**src/rtl/key_remap.sv**
```systemverilog
// Maps physical note buttons to logical notes through a loadable permutation table.
// A newly loaded table is checked for being a bijection before it is used; otherwise identity applies.
module key_remap #(
    parameter int NKEYS = 8
) (
    input  logic             slow_clk,
    input  logic             rst_n,
    input  logic             load,
    input  logic [2:0]       perm0,
    input  logic [2:0]       perm1,
    input  logic [2:0]       perm2,
    input  logic [2:0]       perm3,
    input  logic [2:0]       perm4,
    input  logic [2:0]       perm5,
    input  logic [2:0]       perm6,
    input  logic [2:0]       perm7,
    input  logic [NKEYS-1:0] pose_buts,
    output logic [2:0]       note_idx,
    output logic             note_valid,
    output logic             perm_ok,
    output logic             busy,
    output logic             multi_press,
    output logic [1:0]       dbg_state
);

    typedef enum logic [1:0] {
        IDLE  = 2'd0,
        CHECK = 2'd1,
        READY = 2'd2,
        ERR   = 2'd3
    } state_t;

    localparam logic [7:0][2:0] IDENTITY = {3'd7, 3'd6, 3'd5, 3'd4, 3'd3, 3'd2, 3'd1, 3'd0};

    state_t          state_q, state_d;
    logic [7:0][2:0] table_q, table_d;
    logic [7:0]      seen_q, seen_d;
    logic [2:0]      idx_q, idx_d;
    logic [2:0]      note_idx_q, note_idx_d;
    logic            note_valid_q, note_valid_d;
    logic            multi_q, multi_d;

    logic [7:0][2:0] perm_in;
    logic [2:0]      press_idx;
    logic            press_any;
    logic            press_multi;
    logic [2:0]      cur_entry;

    assign perm_in = {perm7, perm6, perm5, perm4, perm3, perm2, perm1, perm0};
    assign cur_entry = table_q[idx_q];

    always_comb begin
        press_idx = 3'd0;
        for (int j = 0; j < NKEYS; j++) begin
            if (pose_buts[j]) press_idx = 3'(j);
        end
        press_any   = |pose_buts;
        // x & (x-1) clears the lowest set bit; anything left means two or more buttons.
        press_multi = |(pose_buts & (pose_buts - NKEYS'(1)));
    end

    always_comb begin
        state_d      = state_q;
        table_d      = table_q;
        seen_d       = seen_q;
        idx_d        = idx_q;
        note_idx_d   = note_idx_q;
        note_valid_d = 1'b0;
        multi_d      = 1'b0;

        if (load) begin
            // A load pre-empts any press in the same cycle and restarts validation.
            table_d = perm_in;
            seen_d  = 8'd0;
            idx_d   = 3'd0;
            state_d = CHECK;
        end else begin
            case (state_q)
                CHECK: begin
                    if (seen_q[cur_entry]) begin
                        state_d = ERR;
                    end else begin
                        seen_d[cur_entry] = 1'b1;
                        idx_d             = idx_q + 3'd1;
                        if (idx_q == 3'd7) state_d = READY;
                    end
                end
                default: begin
                    if (press_multi) begin
                        multi_d = 1'b1;
                    end else if (press_any) begin
                        note_valid_d = 1'b1;
                        note_idx_d   = (state_q == READY) ? table_q[press_idx] : press_idx;
                    end
                end
            endcase
        end
    end

    always_ff @(posedge slow_clk or negedge rst_n) begin
        if (!rst_n) begin
            state_q      <= IDLE;
            table_q      <= IDENTITY;
            seen_q       <= 8'd0;
            idx_q        <= 3'd0;
            note_idx_q   <= 3'd0;
            note_valid_q <= 1'b0;
            multi_q      <= 1'b0;
        end else begin
            state_q      <= state_d;
            table_q      <= table_d;
            seen_q       <= seen_d;
            idx_q        <= idx_d;
            note_idx_q   <= note_idx_d;
            note_valid_q <= note_valid_d;
            multi_q      <= multi_d;
        end
    end

    assign note_idx    = note_idx_q;
    assign note_valid  = note_valid_q;
    assign multi_press = multi_q;
    assign busy        = (state_q == CHECK);
    assign perm_ok     = (state_q == READY);
    assign dbg_state   = state_q;

endmodule

```
**config.mk**
```make
export PLATFORM = asap7
export DESIGN_NAME = key_remap
export DESIGN_NICKNAME = d
export VERILOG_FILES = /design/src/rtl/key_remap.sv
export SDC_FILE = /design/constraint.sdc
export NUM_CORES = 1
export LEC_CHECK = 0
export BUFFER_PORTS_ARGS = -buffer_cell BUFx2_ASAP7_75t_R
export CELL_PAD_IN_SITES_DETAIL_PLACEMENT = 1
export CELL_PAD_IN_SITES_GLOBAL_PLACEMENT = 1
export CORE_UTILIZATION = 47
export CORNER = WC
export DETAILED_ROUTE_END_ITERATION = 6
export GPL_TIMING_DRIVEN = 0
export HOLD_SLACK_MARGIN = 15.0
export MAX_ROUTING_LAYER = M5
export PLACE_DENSITY_LB_ADDON = 0.1
export SETUP_SLACK_MARGIN = 10.0
export SLEW_MARGIN = 10
export SYNTH_ARGS = -nofsm -noshare
export SYNTH_HDL_FRONTEND = slang
export SYNTH_SLANG_ARGS = --single-unit
```
**constraint.sdc**
```tcl
# times in ps, capacitances in fF
create_clock -name slow_clk -period 680 [get_ports slow_clk]
set_clock_uncertainty 15 [all_clocks]
set_input_delay 34 -clock slow_clk [delete_from_list [all_inputs] [get_ports slow_clk]]
set_output_delay 34 -clock slow_clk [all_outputs]
set_load 2 [all_outputs]
```
==> results.cfg, run 1 <==
[sta]
setup-violations-final = 0
max_slew_margin = 0.349
fin_crit_ps = 611
tightestPinTransition_ps = 208
max_freq_ghz = 1.64
final.setup.tns_ps = 0
hold_violations = 0
finalCritPeriodShare = 0.898
slew_violations = 0
timing.hold.ws_ps = 30.4
rsz0062_at_grt = false
fin_ws_ps = 69.3

[logic_synthesis]
syn_inst = 315
synth.cell_area_sq_um = 42.8
ys_ff_latch = 42
ys.warnings.count = 1
seq_area_frac_synth = 0.372
ys_types = 33
avgSynthCellArea_sq_um = 0.136

[finish]
area.growth.synth_to_final_pct = 29.5
multi_input_comb_area_sq_um = 23.2
drive_gt1_frac = 0.475
n_antenna_cell = 0
fillers = 717
stdcell_area_sq_um = 55.4
nets = 510
final-seq-area_sq_um = 15.9
finalCoreUtilization = 0.617

[flow_run]
cap_violations = 0

[floorplan]
std_cell_rows = 35
fp.coreArea_sq_um = 89.8
pin_count = 44
die_width_microns = 11.5
start_util = 0.476
die-area_sq_um = 133
die_y_microns = 11.5

[detailed_routing]
wirelength_microns = 1170
vias = 3655
drc = 0
wire_per_inst_microns = 2.14
via_per_inst = 6.69
antenna_left = 0
dr.pass1.iters = 6
drt_iter0_drc = 110

[setup_path]
cp-end-kind = flip-flop
timing.rr.start = idx_q[2]
crit_top_cell = BUFx2
critical_path_class = reg -> reg
crit_required_ps = 722
slowest_stage = DFFASRHQNx1
crit_path_max_fanout = 10
path_cells = BUFx3 -> INVx1 -> AND2x2 -> AO21x1 -> BUFx2 -> BUFx2 -> NOR3x1 -> OA33x2 -> AO31x2 -> AOI21x1
critPathLaunch = idx_q[2]
crit_path_start_kind = flip-flop
critical_path_arrival_ps = 653
critical-path-max-stage-delay_ps = 99

[cts]
clk_pin_slew_ps = 63
h-tree-depth = 2
clk-insertion-delay-late_ps = 84
clock_path_buffers = 2
cts_root_buf = BUFx2
cts_tree = done
cts_buffers = 5
cts_sinks = 42

[power]
p_comb_frac = 0.643
switching_power_mw = 0.114
ir_drop_mv = 1.78
internal-power_mw = 0.161
sw_frac_of_total = 0.412
seqPwrFrac = 0.256
leakagePower_nw = 549
clockPowerShare = 0.101
pwr_density_cell_mw_per_mm2 = 4980

[grt]
grt_pass1_wl_microns = 1840
track_usage = 0.140
grt_pass1_vias = 3567
grt_max_degree = 31
overflow = 0

[placed_design]
gp_congestion = 0.606
place_area_sq_um = 49.6
dp_worst_setup_slack_ps = 78.5
io_buffers = 41
dp_hpwl_microns = 747

[hold_path]
hp-class = in -> reg
min-delay-start = perm7[1]

[status]
status = finished clean
[registers in the layout (all words and copies together), names as in the netlist]
name and cells:
dbg_state 2, idx_q 3, multi_press 1, note_idx 3
note_valid 1, seen_q 8, table_q 24
[cells in the mapped netlist, drive strengths merged]
cell type | instances | area, sq um
AND2 | 17 | 1.49
AND3 | 3 | 0.262
AND4 | 1 | 0.102
AO21 | 30 | 2.62
AO211 | 2 | 0.467
AO22 | 1 | 0.131
AO31 | 3 | 0.700
AO33 | 2 | 0.292
AOI21 | 3 | 0.350
AOI211 | 8 | 1.40
AOI22 | 1 | 0.146
BUF | 21 | 2.14
DFFASRHQN | 42 | 15.9
INV | 33 | 1.44
MAJ | 2 | 0.262
NAND2 | 22 | 1.92
NOR2 | 25 | 2.19
NOR3 | 8 | 1.28
OA21 | 25 | 2.55
OA211 | 25 | 2.92
OA33 | 3 | 0.437
OAI21 | 8 | 0.933
OR2 | 3 | 0.262
OR3 | 19 | 1.69
OR4 | 6 | 0.627
TIEHI | 1 | 0.0437
XNOR2 | 1 | 0.175
[critical path, delay by kind of cell, from the launching register on]
kind | cells | cell delay [ps]
AOI/OAI and AO/OA | 4 | 164
buffers and inverters | 4 | 218
DFF | 1 | 99
and+or+nand+nor | 2 | 84
[stage by stage]
stage,power [mW],instances
after floorplan,0.217,356
after global placement,0.238,467
after detailed placement,0.240,467
after CTS,0.273,546
after global routing,0.286,546
final,0.276,546
[worst paths after layout]
| path | end | slack (ps) | depth (start not counted) |
|---|---|---|---|
| max | idx_q[0] | 69 | 10 |
| min in group asynchronous | table_q[17] | 43 | 5 |
| max reg2reg | idx_q[0] | 69 | 10 |
| max in group asynchronous | table_q[21] | 536 | 5 |
| min | table_q[22] | 30 | 5 |
| min reg2reg | seen_q[6] | 87 | 2 |
[power groups by stage]
stage / logic, mW / registers, mW / clock network [mW]
2_1_floorplan: 0.146 / 0.0702 / 0
3_3_place_gp: 0.166 / 0.0716 / 0
3_5_place_dp: 0.168 / 0.0719 / 0
4_1_cts: 0.175 / 0.0704 / 0.0278
5_1_grt: 0.185 / 0.0715 / 0.0297
6_report: 0.177 / 0.0705 / 0.0279
[cell families (layout without fill, tap and decap cells)]
family | Yosys count | count (layout) | share of synthesized area
fa+ha+maj | 2 | 2 | 0.00614
flops | 42 | 42 | 0.372
compound gates | 111 | 111 | 0.303
simple gates | 104 | 104 | 0.230
xor+xnor | 1 | 1 | 0.00409
buf+inv | 54 | 174 | 0.0839
other cells | 1 | 42 | 0.00102
[per-layer routing]
metal / routed length (microns) / GRT usage / vias up
M4: 96 / 0.0206 / 34
M5: 23 / 0.0167 / 0
M3: 633 / 0.245 / 257
M7: 0 / - / -
M1: - / - / 1378
M6: 0 / - / 0
M2: 412 / 0.231 / 1986
[layout by cell type, fill, tap and decap left out, types with 5 or more instances in the layout]
cell type | synthesis | final
BUFx2 | 13 | 130
DFFASRHQNx1 | 42 | 42
TIEHIx1 | 1 | 42
INVx1 | 33 | 33
AO21x1 | 30 | 30
OA211x2 | 25 | 25
OA21x2 | 25 | 25
NOR2x1 | 25 | 25
NAND2x1 | 22 | 22
AND2x2 | 17 | 17
OR3x1 | 17 | 17
OAI21x1 | 8 | 8
NOR3x1 | 8 | 8
AOI211x1 | 8 | 8
OR4x1 | 5 | 5
[what timing repair did]
action                                 CTS  global route
hold buffers                            71             0
setup buffers                            0             0
resized for setup                        0             0
endpoints found under the hold margin   67             0
[final cells by class]
class	count	area share
Tap cell	70	0.0369
Sequential cell	42	0.288
Inverter	33	0.0261
Tie cell	42	0.0332
Multi-Input combinational cell	218	0.419
Clock buffer	6	0.00790
Buffer	21	0.0387
Clock inverter	2	0.00290
Timing Repair Buffer	112	0.148
Power figures use the tool's default switching activity.
==> inputs of run 2 (changes only) <==
ABC_CLOCK_PERIOD_IN_PS = 600   (was default)
CAP_MARGIN = 15   (was default)
clock period = 600 ps   (was 680 ps; I/O delays follow)
==> results.cfg, run 2 (synthesis gave the netlist of run 1 again) <==
[detailed_routing]
drc = 0
vias = 3665
wl_m4_microns = 84
antenna_left = 0
wire_per_inst_microns = 2.04
dr_wl_m3_microns = 634
wirelength_microns = 1150
via_per_inst = 6.53
dr.pass1.iters = 4
top_layer_used = M5
m2Wirelength_microns = 405
drt_iter0_drc = 102

[cts]
clk-insertion-delay-late_ps = 82
cts_buffers = 5
clock_path_buffers = 2
clk_pin_slew_ps = 64
cts_sinks = 42
h-tree-depth = 2
cts_tree = done
cts_root_buf = BUFx2

[sta]
max_slew_margin = 0.276
tightestPinTransition_ps = 232
hold_violations = 0
rsz0062_at_grt = false
max_freq_ghz = 1.74
timing.hold.ws_ps = 27.4
slew_violations = 0
fin_crit_ps = 576
final.setup.tns_ps = 0
setup-violations-final = 0
finalCritPeriodShare = 0.959

[setup_path]
critical_path_arrival_ps = 621
critical_path_class = reg -> reg
reg2reg_depth = 11
crit_required_ps = 646
crit_path_max_fanout = 10
crit_path_start_kind = flip-flop
cp-end-kind = flip-flop

[finish]
final-seq-area_sq_um = 15.9
drive_gt1_frac = 0.495
largest_reg_flops = 24
layout_common_cells = 134 x BUFx2, 42 x DFFASRHQNx1, 42 x TIEHIx1
top_regs = table_q: 24 flops, seen_q: 8 flops
n_antenna_cell = 0
nets = 525
fillers = 719
regMostFlops = table_q
area.growth.synth_to_final_pct = 33.4
multi_input_comb_area_sq_um = 23.2
final_common_cell = BUFx2

[floorplan]
pin_count = 44
die-area_sq_um = 133
fp.coreArea_sq_um = 89.8
start_util = 0.476
std_cell_rows = 35
die_y_microns = 11.5
die_width_microns = 11.5

[power]
finalPower_mw = 0.334
leakagePower_nw = 584
ir_drop_mv = 1.96
pwr_density_cell_mw_per_mm2 = 5850

[grt]
grt_pass1_vias = 3609
grt_max_degree = 33
grt_pass1_wl_microns = 1800
overflow = 0
track_usage = 0.136

[placed_design]
dp_hpwl_microns = 747
io_buffers = 41
gp_congestion = 0.606

[status]
status = finished clean

[hold_path]
min_path_cells = 5
hp-class = in -> reg

[flow_run]
cap_violations = 0
run 2: changes by cell type in the layout (fill, tap and decap cells not counted):
| cell | previous run | this run |
|---|---|---|
| INVx1 | 33 | 31 |
| INVx2 | 0 | 2 |
| BUFx3 | 4 | 7 |
| BUFx12f | 2 | 1 |
| BUFx4f | 1 | 3 |
| BUFx6f | 2 | 8 |
| BUFx2 | 130 | 134 |
| BUFx12 | 0 | 1 |
run 2: worst paths after layout:
path                        startpoint  slack [ps]          end
max                           idx_q[0]          24     idx_q[0]
min                           perm3[0]          27   table_q[9]
max reg2reg                   idx_q[0]          24     idx_q[0]
min reg2reg                note_idx[0]          87  note_idx[0]
max in group asynchronous        rst_n         396  table_q[15]
min in group asynchronous        rst_n          34  table_q[23]
run 2: metal layers:
layer | vias to the layer above | track usage
M1 | 1408 | -
M2 | 2023 | 0.226
M3 | 202 | 0.240
M4 | 32 | 0.0185
M5 | 0 | 0.0177
M6 | 0 | -
M7 | - | -
run 2: final cells by class:
class	count	share of cell area
flip-flops and latches	42	0.279
clock inverters	2	0.00281
clock buffers	6	0.00767
repair buffers	128	0.170
well taps	70	0.0358
tie cells	42	0.0322
plain buffers	20	0.0394
inverters	33	0.0258
multi-input cells	218	0.407
run 2: stage by stage:
step           worst slack, ps  utilization  std cells  area, sq um
2_1_floorplan             20.0            -        356         44.6
3_3_place_gp             -2.20        0.552        467         49.6
3_5_place_dp             -1.54        0.552        467         49.6
4_1_cts                   10.4        0.626        554         56.2
5_1_grt                   15.7        0.635        561         57.0
6_report                  24.5        0.635        561         57.0
run 2: what timing repair did:
| item | in CTS | in global routing |
|---|---|---|
| hold buffers | 71 | 0 |
| gates resized for setup | 9 | 12 |
| setup endpoints to repair | 4 | 4 |
| setup buffers | 8 | 7 |
| gates cloned | 0 | 1 |
| pin swaps | 4 | 9 |
| endpoints found under the hold margin | 67 | 0 |
run 2: where the power goes:
group | total [mW] | internal (mW) | switching (mW)
Sequential | 0.0797 | 0.0695 | 0.0100
Clock | 0.0312 | 0.00930 | 0.0219
Combinational | 0.223 | 0.121 | 0.101
Total | 0.334 | 0.200 | 0.133
run 2: worst max-delay path, cell delays in order (launching register included):
cell and delay (ps):
DFFASRHQNx1 100, BUFx12 44, BUFx4f 31, NAND2x1 12, OA211x2 55, AO21x1 40, BUFx6f 34, BUFx3 45
OA21x2 43, OA33x2 74, AO31x2 35, AOI21x1 20
==> inputs of run 3 (changes only) <==
PLACE_DENSITY_LB_ADDON = 0.05   (was 0.1)
==> results.cfg, run 3 (synthesis gave the netlist of run 1 again) <==
[placed_design]
dp_hpwl_microns = 739
io_buffers = 41
dpl.cell_count = 468
gp_congestion = 0.613

[floorplan]
std_cell_rows = 35
pin_count = 44
start_util = 0.476
die-area_sq_um = 133
die_width_microns = 11.5
die_y_microns = 11.5
fp.coreArea_sq_um = 89.8

[detailed_routing]
dr.pass1.iters = 4
wl_m4_microns = 125
dr_wl_m3_microns = 654
vias = 3784
wire_per_inst_microns = 2.23
drt_iter0_drc = 87
drc = 0
via_per_inst = 6.66
antenna_left = 0
wirelength_microns = 1270
m2Wirelength_microns = 462

[setup_path]
crit_path_max_fanout = 10
crit_required_ps = 651
crit_top_cell = OA211x2
cp-end-kind = flip-flop
critical-path-max-stage-delay_ps = 114
critical_path_class = reg -> reg
critical_path_arrival_ps = 648
slowest_stage = DFFASRHQNx1
path_cells = BUFx12 -> BUFx6f -> OA211x2 -> OR3x2 -> OA211x2 -> AO33x2 -> BUFx3 -> OR3x1 -> AOI21x1
crit_path_start_kind = flip-flop

[sta]
tightestPinTransition_ps = 151
final.setup.tns_ps = 0
max_slew_margin = 0.527
slew_violations = 0
setup-violations-final = 0
max_freq_ghz = 1.68
rsz0062_at_grt = true
hold_violations = 0
fin_crit_ps = 597
finalCritPeriodShare = 0.995

[power]
leakagePower_nw = 598
pwr_density_cell_mw_per_mm2 = 6020
ir_drop_mv = 2.22
finalPower_mw = 0.347

[grt]
grt_pass1_wl_microns = 1850
overflow = 0
grt_max_degree = 24
grt_pass1_vias = 3601
track_usage = 0.139

[cts]
clk_pin_slew_ps = 71
cts_buffers = 5
cts_tree = done
h-tree-depth = 2
clk-insertion-delay-late_ps = 89
cts_root_buf = BUFx2
clock_path_buffers = 2
cts_sinks = 42

[finish]
n_antenna_cell = 0
nets = 532
top_regs = table_q: 24 flops, seen_q: 8 flops
final_common_cell = BUFx2
final-seq-area_sq_um = 15.9
drive_gt1_frac = 0.506
fillers = 748
largest_reg_flops = 24
fin_cells = 568
layout_common_cells = 136 x BUFx2, 42 x DFFASRHQNx1, 42 x TIEHIx1
regMostFlops = table_q
multi_input_comb_area_sq_um = 23.3
area.growth.synth_to_final_pct = 35.0

[status]
status = finished clean

[flow_run]
cap_violations = 0

[hold_path]
hp-class = in -> reg
## run 3: cell type report
type	count	area share
timing repair buffer	135	0.180
tie	42	0.0318
inverter	33	0.0255
multi-input combinational	218	0.403
buffer	20	0.0379
tap	70	0.0354
sequential	42	0.276
clock buffer	5	0.00631
clock inverter	3	0.00429
## run 3: final timing paths
path,startpoint,end,slack [ps],cells past startpoint
worst max-delay path,idx_q[0],idx_q[0],3,9
worst min-delay path,perm7[1],table_q[22],17,5
worst max register to register,idx_q[0],idx_q[0],3,9
worst min register to register,note_idx[0],note_idx[0],87,2
max in group asynchronous,rst_n,table_q[21],459,5
min in group asynchronous,rst_n,table_q[14],25,6
## run 3: timing repair
action	4_1_cts	5_1_grt
hold buffers	71	0
setup endpoints to repair	4	5
gates cloned	1	2
setup buffers	10	10
resized for setup	7	8
hold endpoints to repair	68	0
pin swaps	6	11
## run 3: per-stage QoR
| stage | utilization | instance area, sq um | hold WS [ps] | setup WS, ps |
|---|---|---|---|---|
| 6_report | 0.643 | 57.7 | 16.9 | 3.25 |
| 5_1_grt | 0.643 | 57.7 | 13.1 | -3.02 |
| 4_1_cts | 0.632 | 56.8 | 21.5 | 10.4 |
| 3_5_place_dp | 0.556 | 49.9 | 34.3 | -1.42 |
| 3_3_place_gp | 0.552 | 49.6 | 49.6 | -0.0620 |
| 2_1_floorplan | - | 44.6 | -27.8 | 20.0 |
## run 3: report_power, final
part	switching, mW	internal [mW]
Clock	0.0238	0.00880
Combinational	0.107	0.126
Sequential	0.0109	0.0695
## run 3: routing by layer
metal  vias up  GRT usage  part of all wire
M3         283      0.227              0.52
M1        1422          -                 -
M7           -          -                 0
M5           0     0.0164             0.017
M6           0          -                 0
M2        2048      0.246              0.36
M4          31     0.0272             0.099
## run 3: worst max-delay path: cells and delay by family (launching register included)
family / cells / cell delay (ps)
buf+inv: 3 / 124
flops: 1 / 114
compound gates: 4 / 207
simple gates: 2 / 114
